## src/rtl/ram_loader_pkg.sv

```systemverilog
// ram_loader_pkg
//   Shared types and default sizing for the ram_loader block.
//   state_e : load FSM encoding (IDLE / LOAD / DONE)
//   DW, AW, DEPTH : default data width, address width, entry count
package ram_loader_pkg;

    localparam int DW    = 8;
    localparam int AW    = 4;
    localparam int DEPTH = 2 ** AW;

    typedef enum logic [1:0] {
        IDLE = 2'd0,
        LOAD = 2'd1,
        DONE = 2'd2
    } state_e;

endpackage

```

## src/rtl/ram_loader_if.sv

```systemverilog
// ram_loader_if
//   Bundles the byte-stream write side, the ROM-style read side and the
//   load status of ram_loader.
//   master : source/reader side (drives start, in_valid, in_data, addr)
//   slave  : ram_loader side (drives in_ready, dout, done, count, checksum)
interface ram_loader_if #(
    parameter int DW = ram_loader_pkg::DW,
    parameter int AW = ram_loader_pkg::AW
);
    logic          start;
    logic          in_valid;
    logic [DW-1:0] in_data;
    logic          in_ready;
    logic [AW-1:0] addr;
    logic [DW-1:0] dout;
    logic          done;
    logic [AW:0]   count;
    logic [DW-1:0] checksum;

    modport master (
        output start, in_valid, in_data, addr,
        input  in_ready, dout, done, count, checksum
    );

    modport slave (
        input  start, in_valid, in_data, addr,
        output in_ready, dout, done, count, checksum
    );
endinterface

```

## src/rtl/ram_sp_1r1w.sv

```systemverilog
// ram_sp_1r1w
//   DEPTH x DW storage, one write port and one registered read port.
//   clk_i, rst_i            : clock, async active-high reset (read register only)
//   we_i, waddr_i, wdata_i  : write port
//   raddr_i, rdata_o        : read port, one-cycle latency
//   A read of the address being written returns the old contents, since the
//   read register samples the array before the write lands.
module ram_sp_1r1w #(
    parameter int DW    = ram_loader_pkg::DW,
    parameter int AW    = ram_loader_pkg::AW,
    parameter int DEPTH = 2 ** AW
) (
    input  logic          clk_i,
    input  logic          rst_i,
    input  logic          we_i,
    input  logic [AW-1:0] waddr_i,
    input  logic [DW-1:0] wdata_i,
    input  logic [AW-1:0] raddr_i,
    output logic [DW-1:0] rdata_o
);
    // Storage is deliberately not reset: contents survive rst and start.
    logic [DW-1:0] mem_q [DEPTH];
    logic [DW-1:0] rdata_q;

    always_ff @(posedge clk_i) begin
        if (we_i) mem_q[waddr_i] <= wdata_i;
    end

    always_ff @(posedge clk_i or posedge rst_i) begin
        if (rst_i) rdata_q <= '0;
        else       rdata_q <= mem_q[raddr_i];
    end

    assign rdata_o = rdata_q;
endmodule

```

## src/rtl/ram_loader.sv

```systemverilog
// ram_loader
//   16x8 memory loaded from a valid/ready byte stream at consecutive
//   addresses from 0, read back through a ROM-style addr -> registered dout
//   port.
//   clk : clock, rising edge
//   rst : async active-high reset
//   bus : ram_loader_if.slave (start, stream in, read port, done/count/checksum)
module ram_loader
    import ram_loader_pkg::*;
#(
    parameter int DW    = ram_loader_pkg::DW,
    parameter int AW    = ram_loader_pkg::AW,
    parameter int DEPTH = 2 ** AW
) (
    input  logic           clk,
    input  logic           rst,
    ram_loader_if.slave    bus
);
    localparam logic [1:0] S_IDLE = 2'(IDLE);
    localparam logic [1:0] S_LOAD = 2'(LOAD);
    localparam logic [1:0] S_DONE = 2'(DONE);

    logic [1:0]    state_q, state_d;
    logic [AW:0]   count_q, count_d;
    logic [DW-1:0] csum_q,  csum_d;
    logic          accept;

    // start wins over a same-cycle byte, which is dropped.
    assign accept = bus.in_valid && (state_q == S_LOAD) && !bus.start;

    always_comb begin
        state_d = state_q;
        count_d = count_q;
        csum_d  = csum_q;
        if (bus.start) begin
            state_d = S_LOAD;
            count_d = '0;
            csum_d  = '0;
        end else if (accept) begin
            count_d = count_q + 1'b1;
            csum_d  = csum_q + bus.in_data;
            if (count_q == (AW+1)'(DEPTH - 1)) state_d = S_DONE;
        end
    end

    always_ff @(posedge clk or posedge rst) begin
        if (rst) begin
            state_q <= S_IDLE;
            count_q <= '0;
            csum_q  <= '0;
        end else begin
            state_q <= state_d;
            count_q <= count_d;
            csum_q  <= csum_d;
        end
    end

    // Write pointer is the low bits of count; count stops at DEPTH so it
    // never wraps.
    ram_sp_1r1w #(.DW(DW), .AW(AW), .DEPTH(DEPTH)) u_ram (
        .clk_i   (clk),
        .rst_i   (rst),
        .we_i    (accept),
        .waddr_i (count_q[AW-1:0]),
        .wdata_i (bus.in_data),
        .raddr_i (bus.addr),
        .rdata_o (bus.dout)
    );

    assign bus.in_ready = (state_q == S_LOAD);
    assign bus.done     = (state_q == S_DONE);
    assign bus.count    = count_q;
    assign bus.checksum = csum_q;
endmodule

```

## src/flat_wrapper.sv

```systemverilog
// flat-port wrapper written by rule: the top's interface ports become plain ports
module ram_loader_flat import ram_loader_pkg::*;
#(
    parameter int DW    = ram_loader_pkg::DW,
    parameter int AW    = ram_loader_pkg::AW,
    parameter int DEPTH = 2 ** AW
)
  (clk, rst, bus_start, bus_in_valid, bus_in_data, bus_addr, bus_in_ready, bus_dout, bus_done, bus_count, bus_checksum);
  ram_loader_if #(.DW(DW), .AW(AW)) bus_i ();
  input  logic clk;
  input  logic rst;
  input wire logic [$bits(bus_i.start)-1:0] bus_start;
  input wire logic [$bits(bus_i.in_valid)-1:0] bus_in_valid;
  input wire logic [$bits(bus_i.in_data)-1:0] bus_in_data;
  input wire logic [$bits(bus_i.addr)-1:0] bus_addr;
  output wire logic [$bits(bus_i.in_ready)-1:0] bus_in_ready;
  output wire logic [$bits(bus_i.dout)-1:0] bus_dout;
  output wire logic [$bits(bus_i.done)-1:0] bus_done;
  output wire logic [$bits(bus_i.count)-1:0] bus_count;
  output wire logic [$bits(bus_i.checksum)-1:0] bus_checksum;
  assign bus_i.start = bus_start;
  assign bus_i.in_valid = bus_in_valid;
  assign bus_i.in_data = bus_in_data;
  assign bus_i.addr = bus_addr;
  assign bus_in_ready = bus_i.in_ready;
  assign bus_dout = bus_i.dout;
  assign bus_done = bus_i.done;
  assign bus_count = bus_i.count;
  assign bus_checksum = bus_i.checksum;
  ram_loader #(.DW(DW), .AW(AW), .DEPTH(DEPTH)) u_core (.clk(clk), .rst(rst), .bus(bus_i));
endmodule
```

## config.mk

```make
export PLATFORM = ihp-sg13g2
export DESIGN_NAME = ram_loader_flat
export DESIGN_NICKNAME = d
export VERILOG_FILES = /design/src/rtl/ram_loader_pkg.sv /design/src/rtl/ram_loader_if.sv /design/src/rtl/ram_sp_1r1w.sv /design/src/rtl/ram_loader.sv /design/src/flat_wrapper.sv
export SDC_FILE = /design/constraint.sdc
export NUM_CORES = 1
export LEC_CHECK = 0
export ABC_AREA = 1
export BUFFER_PORTS_ARGS = -buffer_cell sg13g2_buf_2
export CORE_AREA = 24 24 136 249
export CTS_CLUSTER_DIAMETER = 120
export CTS_CLUSTER_SIZE = 4
export DETAILED_ROUTE_END_ITERATION = 6
export DIE_AREA = 0 0 160 273
export PLACE_DENSITY = 0.76
export SLEW_MARGIN = 30
export SYNTH_ARGS = -nofsm -noshare
export SYNTH_HDL_FRONTEND = slang
export SYNTH_SLANG_ARGS = --single-unit
export TNS_END_PERCENT = 5
```

## constraint.sdc

```tcl
create_clock -name clk -period 1.2 [get_ports clk]
set_clock_uncertainty 0.15 [all_clocks]
set_input_delay 0.24 -clock clk [delete_from_list [all_inputs] [get_ports clk]]
set_output_delay 0.24 -clock clk [all_outputs]
set_load 0.02 [all_outputs]
```

Word-level counts from Yosys, hierarchy flattened
Memories as Yosys holds them, arrays and structs flattened. A register that Yosys moved wholly into a read port is not among the register bits.
Cells that the tools add are included.
Word-level totals
  register bits: 15
  bits in latches: 0
  bits in writable memories: 128
  bits in read-only memories: 0
  input port bits: 16
  output and inout bits: 23
  logic and storage cells: 24
  memories kept: 1
Operators by class
  add/subtract/negate cells: 2
  multipliers: 0
  divide/modulo/power cells: 0
  $lt $le $gt $ge: 0
  eq/ne operators: 3
  shifts and indexed selects: 0
  mux-type cells: 9
  bitwise gates (word level): 0
  reductions and logical operators: 6
Memory list
  u_core.u_ram.mem_q: words 16, width 8, read ports 1, clocked after memory_dff 1, write ports 1, RTL line ram_sp_1r1w.sv:22  | logic [DW-1:0] mem_q [DEPTH];
Operators by type and width (number)
  8-bit 2-to-1 mux: 2
  5-bit 2-to-1 mux: 2
  8-bit adder: 1
  2-bit 2-to-1 mux: 3
  5-bit by 1-bit adder with 5-bit output (second input constant): 1
  5-bit by 4-bit == test with 1-bit output (second input constant): 1
  2-bit nonzero test: 2
  2-bit by 1-bit == test with 1-bit output (second input constant): 1
  2-bit == test (second input constant): 1
  1-bit logical AND: 2
  1-bit 2-to-1 mux: 2
  2-bit AND reduction: 1
  1-bit zero test: 1

Longest topological paths before layout
Gate-level depths: netlist (run 1).
  word-level depth: 5
  depth in mapped cells: 14
  mapped depth without buffers: 14

Hierarchy
From an unflattened synthesis (run 1), not the netlist that was laid out.
Second synthesis, totals
  cell total of the unflattened synthesis: 897
  area total of the unflattened synthesis: 13700.5 um^2
By module, submodules not included
  ram_sp_1r1w: instances 1, cells an instance 790, area an instance 12152.9 um^2, sequential area each 6662.5 um^2
  ram_loader: instances 1, cells an instance 107, area an instance 1547.7 um^2, sequential area each 734.8 um^2

Least setup slack after synthesis (run 1)
Ideal clock, no wire load.
  path type: flip-flop to flip-flop
  start point: register u_core.csum_q[0] (netlist: u_core.bus.checksum[0])
  end point: register u_core.csum_q[7] (netlist: u_core.bus.checksum[7])
  library setup time: 119 ps
  data arrival time: 1049 ps
  required time: 931 ps
  slack: -118 ps
  cell stages (with the launch flop): 15
  path buffers: 0
  clock period less this slack: 1318 ps
  cells stage by stage: dfrbpq_1 -> nand2_2 -> o21ai_1 -> nand2_1 -> nand2_1 -> nand2_2 -> nand2_2 -> nand2_2 -> nand2_1 -> nand2_2 -> nand3_1 -> nand2_1 -> nand2_1 -> nand3_1 -> nand2_1
Between the ends
  longest elaborated chain between the ends: 3
RTL lines
  from (decl): RTL line ram_loader.sv:25  | logic [DW-1:0] csum_q, csum_d;
  from (signal assigned): RTL line ram_loader.sv:54  | csum_q <= csum_d;
  8-bit adder: RTL line ram_loader.sv:41  | csum_d = csum_q + bus.in_data;
  8-bit 2-to-1 mux: RTL line ram_loader.sv:39  | end else if (accept) begin
  8-bit 2-to-1 mux: RTL line ram_loader.sv:35  | if (bus.start) begin
Every way passes these cells. The select of a mux whose other input is x is not followed.
A chain may end at the register's enable or synchronous reset.

Worst setup path after layout (run 1)
  start point: register u_core.state_q[0]
  end point: memory u_core.u_ram.mem_q[3][1]
Between the ends
  longest elaborated chain between the ends: 5
RTL lines
  from (decl): RTL line ram_loader.sv:23  | logic [1:0] state_q, state_d;
  from (signal assigned): RTL line ram_loader.sv:52  | state_q <= state_d;
  2-bit by 1-bit == test with 1-bit output: RTL line ram_loader.sv:29  | assign accept = bus.in_valid && (state_q == S_LOAD) && !bus.start;
  1-bit logical AND (2 in series): RTL line ram_loader.sv:29
  1-bit 2-to-1 mux: RTL line ram_sp_1r1w.sv:26  | if (we_i) mem_q[waddr_i] <= wdata_i;
  1-bit 2-to-1 mux (not written as such): RTL line ram_sp_1r1w.sv:26
  to (decl): RTL line ram_sp_1r1w.sv:22
Every way passes these cells.

==> reports/metrics.cfg, run 1 <==
[floorplanning]
nWellTaps = 0
initial_utilization_pct = 53.4
die_w_um = 160
core_area_um2 = 24500
ioPinCount = 39
die-area_um2 = 43700
floorplan.die.height_um = 273
rows = 58

[timing]
min_period_over_period_pct = 111
hold_violations = 0
timing.final.ws_setup_ps = -133
timing.setup.tns_ps = -8640
timing.hold.ws_ps = 26.5
rsz0062_at_grt = yes
slew_violations = 0
setup_viol = 133
final_period_minus_worst_setup_slack_ps = 1330
max_fanout_violation_count = 1
fmaxAchievable_mhz = 750
worst_slew_margin_pct = 89.1
tightestPinTransition_ps = 273

[outcome]
violated_checks = fanout limit, setup timing
run_status = finished, violations left

[setup_path]
critical_path.max_stage_delay_ps = 180
worstPathMaxFanout = 8
slowest_stage_cell_crit_path = sg13g2_dfrbpq_1
critical_path.startpoint_type = flop
critPathBufInv = 3
required_ps = 1280
cp_cell_sequence = nor2b_2 > nand2_2 > nor2_2 > inv_2 > buf_1 > nor2_2 > nand2_2 > buf_4 > o21ai_1
r2r_cells = 9
critical_path_cell_count = 9
cp-startpoint = u_core.state_q[0]
timing.critical_path.to_type = flop
crit_arrival_ps = 1410
r2r-start = u_core.state_q[0]
timing.critical_path.max_delay_family = simple AND/OR/NAND/NOR gates
crit_path_kind = reg2reg

[placed_design]
gp_congestion = 0.487
detailed_place_hpwl_um = 20300
worst_slack_placed_ps = -259
placed_instance_count = 1103
placement.io_buffers = 38
dpl_cell_area_um2 = 15700

[synth]
ys_top_cells_by_area = sg13g2_dfrbpq_1 (57%), sg13g2_o21ai_1 (13%), sg13g2_nand2_1 (9.9%)
synth.largest_area_cell = sg13g2_dfrbpq_1
postSynthRegisterBits = 151
synth.cell_area_um2 = 13100
synthDominantCellAreaShare_pct = 56.5
synth_cell_types = 24
ys_seq_area_share_pct = 56.5
most_used_dff_post_synth = sg13g2_dfrbpq_1
netlist_instances = 837
total_of_warnings_raised_by_yosys = 1
syn_area_per_cell_um2 = 15.6
synthMuxAreaShare_pct = 0
synth_compound_area_share_pct = 17.3
synth.cells.most_frequent = sg13g2_o21ai_1 (188), sg13g2_nand2_1 (178), sg13g2_dfrbpq_1 (151), sg13g2_inv_1 (72), sg13g2_nand3_1 (62)
synth_xor_area_share_pct = 0.554
post_synth_and_or_nand_nor_area_fraction_pct = 19.0
most_frequent_cell_after_synthesis = sg13g2_o21ai_1
dominant_combinational_cell_family_by_area_after_synthesis = simple AND/OR/NAND/NOR gates

[route]
drt_first_iter_violations = 459
wl_cell_um = 23.4
drt_antenna_net_count = 0
routed-via-count = 6707
first_pass_iters = 4
wl_metal2_um = 15500
routed_wl_um = 27700
route.metal3.wl_um = 10100
drt_drc_violations_left = 0
metal4_length_um = 2090
post_drt_via_cell_ratio = 5.66

[cells_and_area]
antenna_cells = 0
final_design_area_no_fill_um2 = 17500
layout-drive-gt1-share_pct = 19.1
final_design_utilization_pct = 71.4
area_growth_syn_to_fin_pct = 33.8
number_of_non_filler_instances_in_the_completed_layout = 1185
net_count_of_the_finished_layout = 1193

[cts]
worst_skew_pair.late_latency_ps = 370
tritoncts = built
cts-buffers-inserted = 49
clk_pin_slew_ps = 30
cts-htree-levels = 5
buffer_levels_on_the_longest_clock_path = 3
clock_sinks = 151
root_buffer = sg13g2_buf_8

[hold_path]
hp-start = bus_in_data[7]
holdCritPathClass = in2reg
hold_path_depth = 3

[power_and_ir_drop]
power_density_nw_per_um2 = 870
ir_drop_v = 0.0186
totalPowerFinal_mw = 15.2
power_leakage_nw = 563

[global_route]
gr-usage-all-layers_pct = 8.64
vias_in_the_first_global_route = 6371
grt_pass1_wl_um = 42400
grt_antenna_before_repair = 0
maximum_number_of_pins_on_one_net_before_global_route_repair = 17
leftover_overflow_at_the_end_of_global_routing = 0

[flow_run]
drv.max_cap_violation_count = 0

==> registers in the layout, indices dropped and copies added, names as in the netlist <==
name	count
u_core.u_ram.mem_q	128
u_core.bus.checksum	8
u_core.u_ram.rdata_o	8
u_core.bus.count	5
u_core.state_q	2
==> where the power goes <==
group | internal (mW) | switching, mW | total [mW]
registers | 7.81 | 0.259 | 8.07
logic | 0.610 | 0.837 | 1.45
clock network | 3.98 | 1.74 | 5.72
total | 12.4 | 2.83 | 15.2
==> cells by family after synthesis <==
logic type,after synthesis
other,1
DFF,151
and+or+nand+nor,306
xor gates and xnor gates,5
buffers and inverters,126
AOI/OAI and AO/OA,248
==> cell type report <==
class	count	area, um2
Multi-Input combinational cell	559	4860
Clock buffer	50	1510
Sequential cell	151	7410
Inverter	74	410
Timing Repair Buffer	214	2350
Fill cell	1127	7010
Clock inverter	9	49.0
Tie cell	128	929
==> path summary, 6_finish.rpt <==
path | endpoint | slack, ps
max | u_core.u_ram.mem_q[3][1] | -130
min | u_core.u_ram.mem_q[8][7] | 30
max reg2reg | u_core.u_ram.mem_q[3][1] | -130
min reg2reg | u_core.u_ram.mem_q[6][2] | 140
max in group asynchronous | u_core.u_ram.rdata_o[2] | 260
min in group asynchronous | u_core.bus.checksum[7] | 330
==> cells in the final DEF, fill, tap and decap left out <==
cell                  synthesis  layout
sg13g2_nor2b_1                1       1
sg13g2_inv_2                  2       4
sg13g2_a21o_1                 2       2
sg13g2_nor3_2                 2       3
sg13g2_nand2b_1              18      18
sg13g2_and2_1                 2       2
sg13g2_a21oi_1               55      55
sg13g2_nor2_2                 2       4
sg13g2_buf_2                 10      75
sg13g2_dlygate4sd3_1          0       3
sg13g2_nand3b_1               1       1
sg13g2_o21ai_1              188     188
sg13g2_tiehi                  1     128
sg13g2_a22oi_1                3       3
sg13g2_buf_4                  8      33
sg13g2_xor2_1                 5       5
sg13g2_buf_8                  0      57
sg13g2_nand2_1              178     173
sg13g2_nor2b_2                1       1
sg13g2_buf_16                 0      16
sg13g2_nor3_1                 2       1
sg13g2_nor2_1                15      13
sg13g2_dfrbpq_2               0       6
sg13g2_nand3_1               62      62
sg13g2_buf_1                 34      80
sg13g2_nand2_2               22      27
sg13g2_inv_1                 72      79
sg13g2_dfrbpq_1             151     145
==> worst reg2reg max path: cells and delay by family, from the launching register on <==
| kind | cells | stage delay, ps |
|---|---|---|
| and+or+nand+nor | 5 | 530 |
| AOI/OAI and AO/OA | 1 | 100 |
| buffers and inverters | 3 | 260 |
| DFF | 1 | 180 |
==> metal layers <==
metal,GRT usage (%),vias up,part of all wire [%]
Metal1,-,3447,-
Metal2,24.7,2993,56
Metal3,11.1,267,36
Metal4,0.510,0,7.6
Metal5,0,-,0
==> timing repair <==
action / CTS / global route
hold endpoints to repair: 6 / 0
resized for setup: 11 / 15
setup endpoints to repair: 139 / 144
cloned: 0 / 0
pin swaps: 2 / 4
setup buffers: 17 / 6
hold buffers: 3 / 0
(Power assumes the default switching activity.)
==> run 2: changes to the inputs <==
- CTS_BUF_LIST: default -> sg13g2_buf_4 sg13g2_buf_8 sg13g2_buf_16
==> reports/metrics.cfg, run 2 (synthesized netlist as in run 1, its figures left out) <==
[outcome]
run_status = finished, violations left
violated_checks = fanout limit, setup timing

[timing]
worst_slew_margin_pct = 88.9
timing.final.ws_setup_ps = -134
timing.setup.tns_ps = -8580
tightestPinTransition_ps = 279
slew_violations = 0
fmaxAchievable_mhz = 750
hold_violations = 0
setup_viol = 133
rsz0062_at_grt = yes
final_period_minus_worst_setup_slack_ps = 1330
max_fanout_violation_count = 1
min_period_over_period_pct = 111

[route]
wl_metal2_um = 15500
drt_antenna_net_count = 0
drt_first_iter_violations = 476
routed-via-count = 6714
metal4_length_um = 2120
post_drt_via_cell_ratio = 5.67
wl_cell_um = 23.4
routed_wl_um = 27700
drt_drc_violations_left = 0
route.top_layer_used = Metal4
route.metal3.wl_um = 10100
first_pass_iters = 4

[placed_design]
placement.io_buffers = 38
detailed_place_hpwl_um = 20300
worst_slack_placed_ps = -259
dpl_cell_area_um2 = 15700
gp_congestion = 0.487

[setup_path]
r2r_cells = 9
cp-startpoint = u_core.state_q[0]
required_ps = 1280
ff2ff_setup_slack_ps = -130
r2r-start = u_core.state_q[0]
timing.critical_path.to_type = flop
rr_endpoint = u_core.u_ram.mem_q[3][1]
cp-endpoint = u_core.u_ram.mem_q[3][1]
crit_path_kind = reg2reg
worstPathMaxFanout = 8
critical_path.startpoint_type = flop
crit_arrival_ps = 1420

[floorplanning]
die-area_um2 = 43700
ioPinCount = 39
core_area_um2 = 24500
nWellTaps = 0
die_w_um = 160
initial_utilization_pct = 53.4
rows = 58
floorplan.die.height_um = 273

[cts]
cts-buffers-inserted = 49
tritoncts = built
buffer_levels_on_the_longest_clock_path = 3
clk_pin_slew_ps = 30
clock_sinks = 151
worst_skew_pair.late_latency_ps = 370
root_buffer = sg13g2_buf_8
cts-htree-levels = 5

[power_and_ir_drop]
power_leakage_nw = 563
ir_drop_v = 0.0186
combPwrFrac_pct = 9.5
clkPwrFrac_pct = 37.5
cell_internal_pwr_mw = 12.4
power.share.sequential_pct = 53.0
totalPowerFinal_mw = 15.2
power_density_nw_per_um2 = 870
switching_share_pct = 18.6
netSwitchingPower_mw = 2.83

[cells_and_area]
area_growth_syn_to_fin_pct = 33.8
final_design_area_no_fill_um2 = 17500
layout_commonest_cell = sg13g2_o21ai_1
antenna_cells = 0
final_design_utilization_pct = 71.4
multiInputGateArea_um2 = 4860
net_count_of_the_finished_layout = 1193
layout-drive-gt1-share_pct = 19.1
largest_register = u_core.u_ram.mem_q
regArea_um2 = 7410
fill_cells = 1128
final_cell_mix = sg13g2_o21ai_1 (188), sg13g2_nand2_1 (173), sg13g2_dfrbpq_1 (145)
largest_register_ff_count = 128

[hold_path]
hold_path_depth = 3
holdCritPathClass = in2reg

[global_route]
grt_pass1_wl_um = 42400
maximum_number_of_pins_on_one_net_before_global_route_repair = 17
vias_in_the_first_global_route = 6374
grt_antenna_before_repair = 0
leftover_overflow_at_the_end_of_global_routing = 0
gr-usage-all-layers_pct = 8.64

[flow_run]
drv.max_cap_violation_count = 0

==> run 2: cell count changes in the layout (fill, tap and decap cells not counted) <==
cell,change
sg13g2_inv_1,+1
sg13g2_buf_1,-1
==> run 2: worst max-delay path, stage by stage (launching register included) <==
cell	delay, ps
sg13g2_dfrbpq_1	180
sg13g2_nor2b_2	120
sg13g2_nand2_2	60
sg13g2_nor2_2	90
sg13g2_inv_2	60
sg13g2_buf_1	80
sg13g2_nor2_2	150
sg13g2_nand2_2	110
sg13g2_buf_4	120
sg13g2_o21ai_1	100
==> run 2: area by class of cell <==
| class | count | share of cell area (%) |
|---|---|---|
| clock buffers | 49 | 8.59 |
| clock inverters | 10 | 0.311 |
| inverters | 74 | 2.34 |
| multi-input cells | 559 | 27.7 |
| flip-flops and latches | 151 | 42.3 |
| tie cells | 128 | 5.30 |
| repair buffers | 214 | 13.4 |
==> run 2: timing repair <==
| action | CTS | global route |
|---|---|---|
| hold buffers | 3 | 0 |
| resized for setup | 11 | 15 |
| endpoints found under the setup margin | 139 | 144 |
| hold endpoints to repair | 6 | 0 |
| setup buffers | 17 | 6 |
| cloned | 0 | 0 |
| pin swaps | 2 | 4 |
==> run 2: worst min-delay path by stage <==
stage	endpoint	slack (ps)	from
after floorplan	u_core.u_ram.mem_q[12][5]	120	u_core.u_ram.mem_q[12][5]
after global placement	u_core.u_ram.mem_q[2][1]	130	u_core.u_ram.mem_q[2][1]
after detailed placement	u_core.u_ram.mem_q[4][1]	130	u_core.u_ram.mem_q[4][1]
after CTS	u_core.u_ram.mem_q[8][7]	10	bus_in_data[7]
after global routing	u_core.u_ram.mem_q[5][7]	20	bus_in_data[7]
final	u_core.u_ram.mem_q[8][7]	30	bus_in_data[7]
==> run 2: stage by stage <==
| stage | instances | hold WS, ps |
|---|---|---|
| floorplan | 964 | 116 |
| global placement | 1103 | 125 |
| detailed placement | 1103 | 129 |
| CTS | 1182 | 13.5 |
| global route | 1185 | 20.8 |
| finish | 1185 | 26.7 |
==> run 2: metal layers <==
layer / vias up / GRT usage, %
Metal4: 0 / 0.510
Metal3: 273 / 11.1
Metal5: - / 0
Metal2: 2993 / 24.7
Metal1: 3448 / -
==> run 2: power by group through the flow <==
stage | sequential [mW] | combinational, mW | clock (mW)
5_1_grt | 8.12 | 1.60 | 5.98
3_5_place_dp | 8.11 | 1.35 | 0
3_3_place_gp | 8.09 | 1.31 | 0
2_1_floorplan | 8.08 | 0.806 | 0
4_1_cts | 8.07 | 1.41 | 5.74
6_report | 8.07 | 1.45 | 5.71
==> run 3: changes to the inputs <==
- CORE_AREA: 24 24 136 249 -> 24 24 144 265
- DIE_AREA: 0 0 160 273 -> 0 0 168 289
- PLACE_DENSITY: 0.76 -> 0.68
==> reports/metrics.cfg, run 3 (synthesized netlist as in run 1, its figures left out) <==
[timing]
tightestPinTransition_ps = 263
min_period_over_period_pct = 112
slew_violations = 0
timing.final.ws_setup_ps = -147
worst_slew_margin_pct = 89.5
timing.setup.tns_ps = -10930
rsz0062_at_grt = yes
timing.hold.ws_ps = 55.4
final_period_minus_worst_setup_slack_ps = 1350
setup_viol = 131
fmaxAchievable_mhz = 742
max_fanout_violation_count = 1
hold_violations = 0

[cells_and_area]
layout-drive-gt1-share_pct = 19.1
largest_register_ff_count = 128
area_growth_syn_to_fin_pct = 35.0
net_count_of_the_finished_layout = 1194
final_design_area_no_fill_um2 = 17700
largest_register = u_core.u_ram.mem_q
antenna_cells = 0
layout_commonest_cell = sg13g2_o21ai_1
final_cell_mix = sg13g2_o21ai_1 (188), sg13g2_nand2_1 (173), sg13g2_dfrbpq_1 (147)

[placed_design]
dpl_cell_area_um2 = 15900
gp_congestion = 0.484
worst_slack_placed_ps = -237
detailed_place_hpwl_um = 20700
placement.io_buffers = 38

[route]
route.metal3.wl_um = 10200
drt_drc_violations_left = 0
post_drt_via_cell_ratio = 5.51
drt_antenna_net_count = 0
routed-via-count = 6534
wl_cell_um = 23.0
metal4_length_um = 1250
wl_metal2_um = 15900
drt_first_iter_violations = 421
first_pass_iters = 4
routed_wl_um = 27300

[floorplanning]
ioPinCount = 39
rows = 63
die-area_um2 = 48600
initial_utilization_pct = 45.8
core_area_um2 = 28600
die_w_um = 168
nWellTaps = 0
floorplan.die.height_um = 289

[setup_path]
r2r_cells = 8
r2r-start = u_core.state_q[0]
critical_path.startpoint_type = flop
crit_arrival_ps = 1440
required_ps = 1290
ff2ff_setup_slack_ps = -150
cp-startpoint = u_core.state_q[0]
worstPathMaxFanout = 8
timing.critical_path.to_type = flop
crit_path_kind = reg2reg
rr_endpoint = u_core.u_ram.mem_q[13][6]

[flow_run]
drv.max_cap_violation_count = 0

[hold_path]
whs_endpoint = u_core.bus.checksum[4]
hp-start = bus_in_data[4]
hold_path_depth = 4
holdCritPathClass = in2reg

[cts]
clock_sinks = 151
worst_skew_pair.late_latency_ps = 370
root_buffer = sg13g2_buf_8
clk_pin_slew_ps = 30
cts-htree-levels = 5
cts-buffers-inserted = 49
buffer_levels_on_the_longest_clock_path = 3
tritoncts = built

[power_and_ir_drop]
power.share.sequential_pct = 52.9
netSwitchingPower_mw = 2.85
clkPwrFrac_pct = 37.6
cell_internal_pwr_mw = 12.4
ir_drop_v = 0.0153
power_density_nw_per_um2 = 864
power_leakage_nw = 795
combPwrFrac_pct = 9.5
switching_share_pct = 18.7
totalPowerFinal_mw = 15.3

[global_route]
grt_antenna_before_repair = 0
grt_pass1_wl_um = 42100
leftover_overflow_at_the_end_of_global_routing = 0
maximum_number_of_pins_on_one_net_before_global_route_repair = 17
vias_in_the_first_global_route = 6384
gr-usage-all-layers_pct = 7.65

[outcome]
violated_checks = fanout limit, setup timing
run_status = finished, violations left

[run 3: critical path: stages, from the launching register on]
cell and delay (ps):
sg13g2_dfrbpq_1 180, sg13g2_nor2b_2 110, sg13g2_nand2_2 60, sg13g2_nor2_2 90, sg13g2_nand3_1 160, sg13g2_inv_2 100
sg13g2_nand2_2 140, sg13g2_buf_4 140, sg13g2_o21ai_1 80
[run 3: timing repair]
| action | CTS | global route |
|---|---|---|
| gates resized for setup | 12 | 13 |
| endpoints found under the setup margin | 139 | 141 |
| hold buffers | 3 | 0 |
| gates cloned | 0 | 0 |
| hold endpoints to repair | 7 | 0 |
| pin swaps | 1 | 4 |
| setup buffers | 5 | 5 |
[run 3: power by group through the flow]
stage          sequential, mW  clock, mW  combinational [mW]
3_3_place_gp             8.10          0                1.36
6_report                 8.07       5.75                1.45
4_1_cts                  8.07       5.79                1.42
2_1_floorplan            8.08          0               0.806
5_1_grt                  8.12       6.02                1.63
3_5_place_dp             8.11          0                1.39
[run 3: worst max path at each step]
stage                                     end  slack, ps
finish              u_core.u_ram.mem_q[13][6]       -150
CTS                 u_core.u_ram.mem_q[13][6]       -160
global placement       u_core.bus.checksum[6]       -230
floorplan           u_core.u_ram.mem_q[10][0]       -100
detailed placement     u_core.bus.checksum[6]       -240
global route        u_core.u_ram.mem_q[13][6]       -250
[run 3: final cells by class]
class	count	area, um2
tie	128	929
fill	1521	10900
clock inverter	10	54.4
inverter	74	406
multi-input combinational	559	4860
clock buffer	49	1500
sequential	151	7400
timing repair buffer	215	2510
[run 3: through the flow]
stage               util (%)  instances
floorplan                  -        964
global placement        55.5       1114
detailed placement      55.5       1114
CTS                     61.4       1181
global route            61.8       1186
finish                  61.8       1186
[run 3: per-layer routing]
metal   GRT usage [%]  share of wire [%]
Metal2           21.5                 58
Metal3           10.3                 37
Metal4        0.00910                4.6
Metal5              0                  0
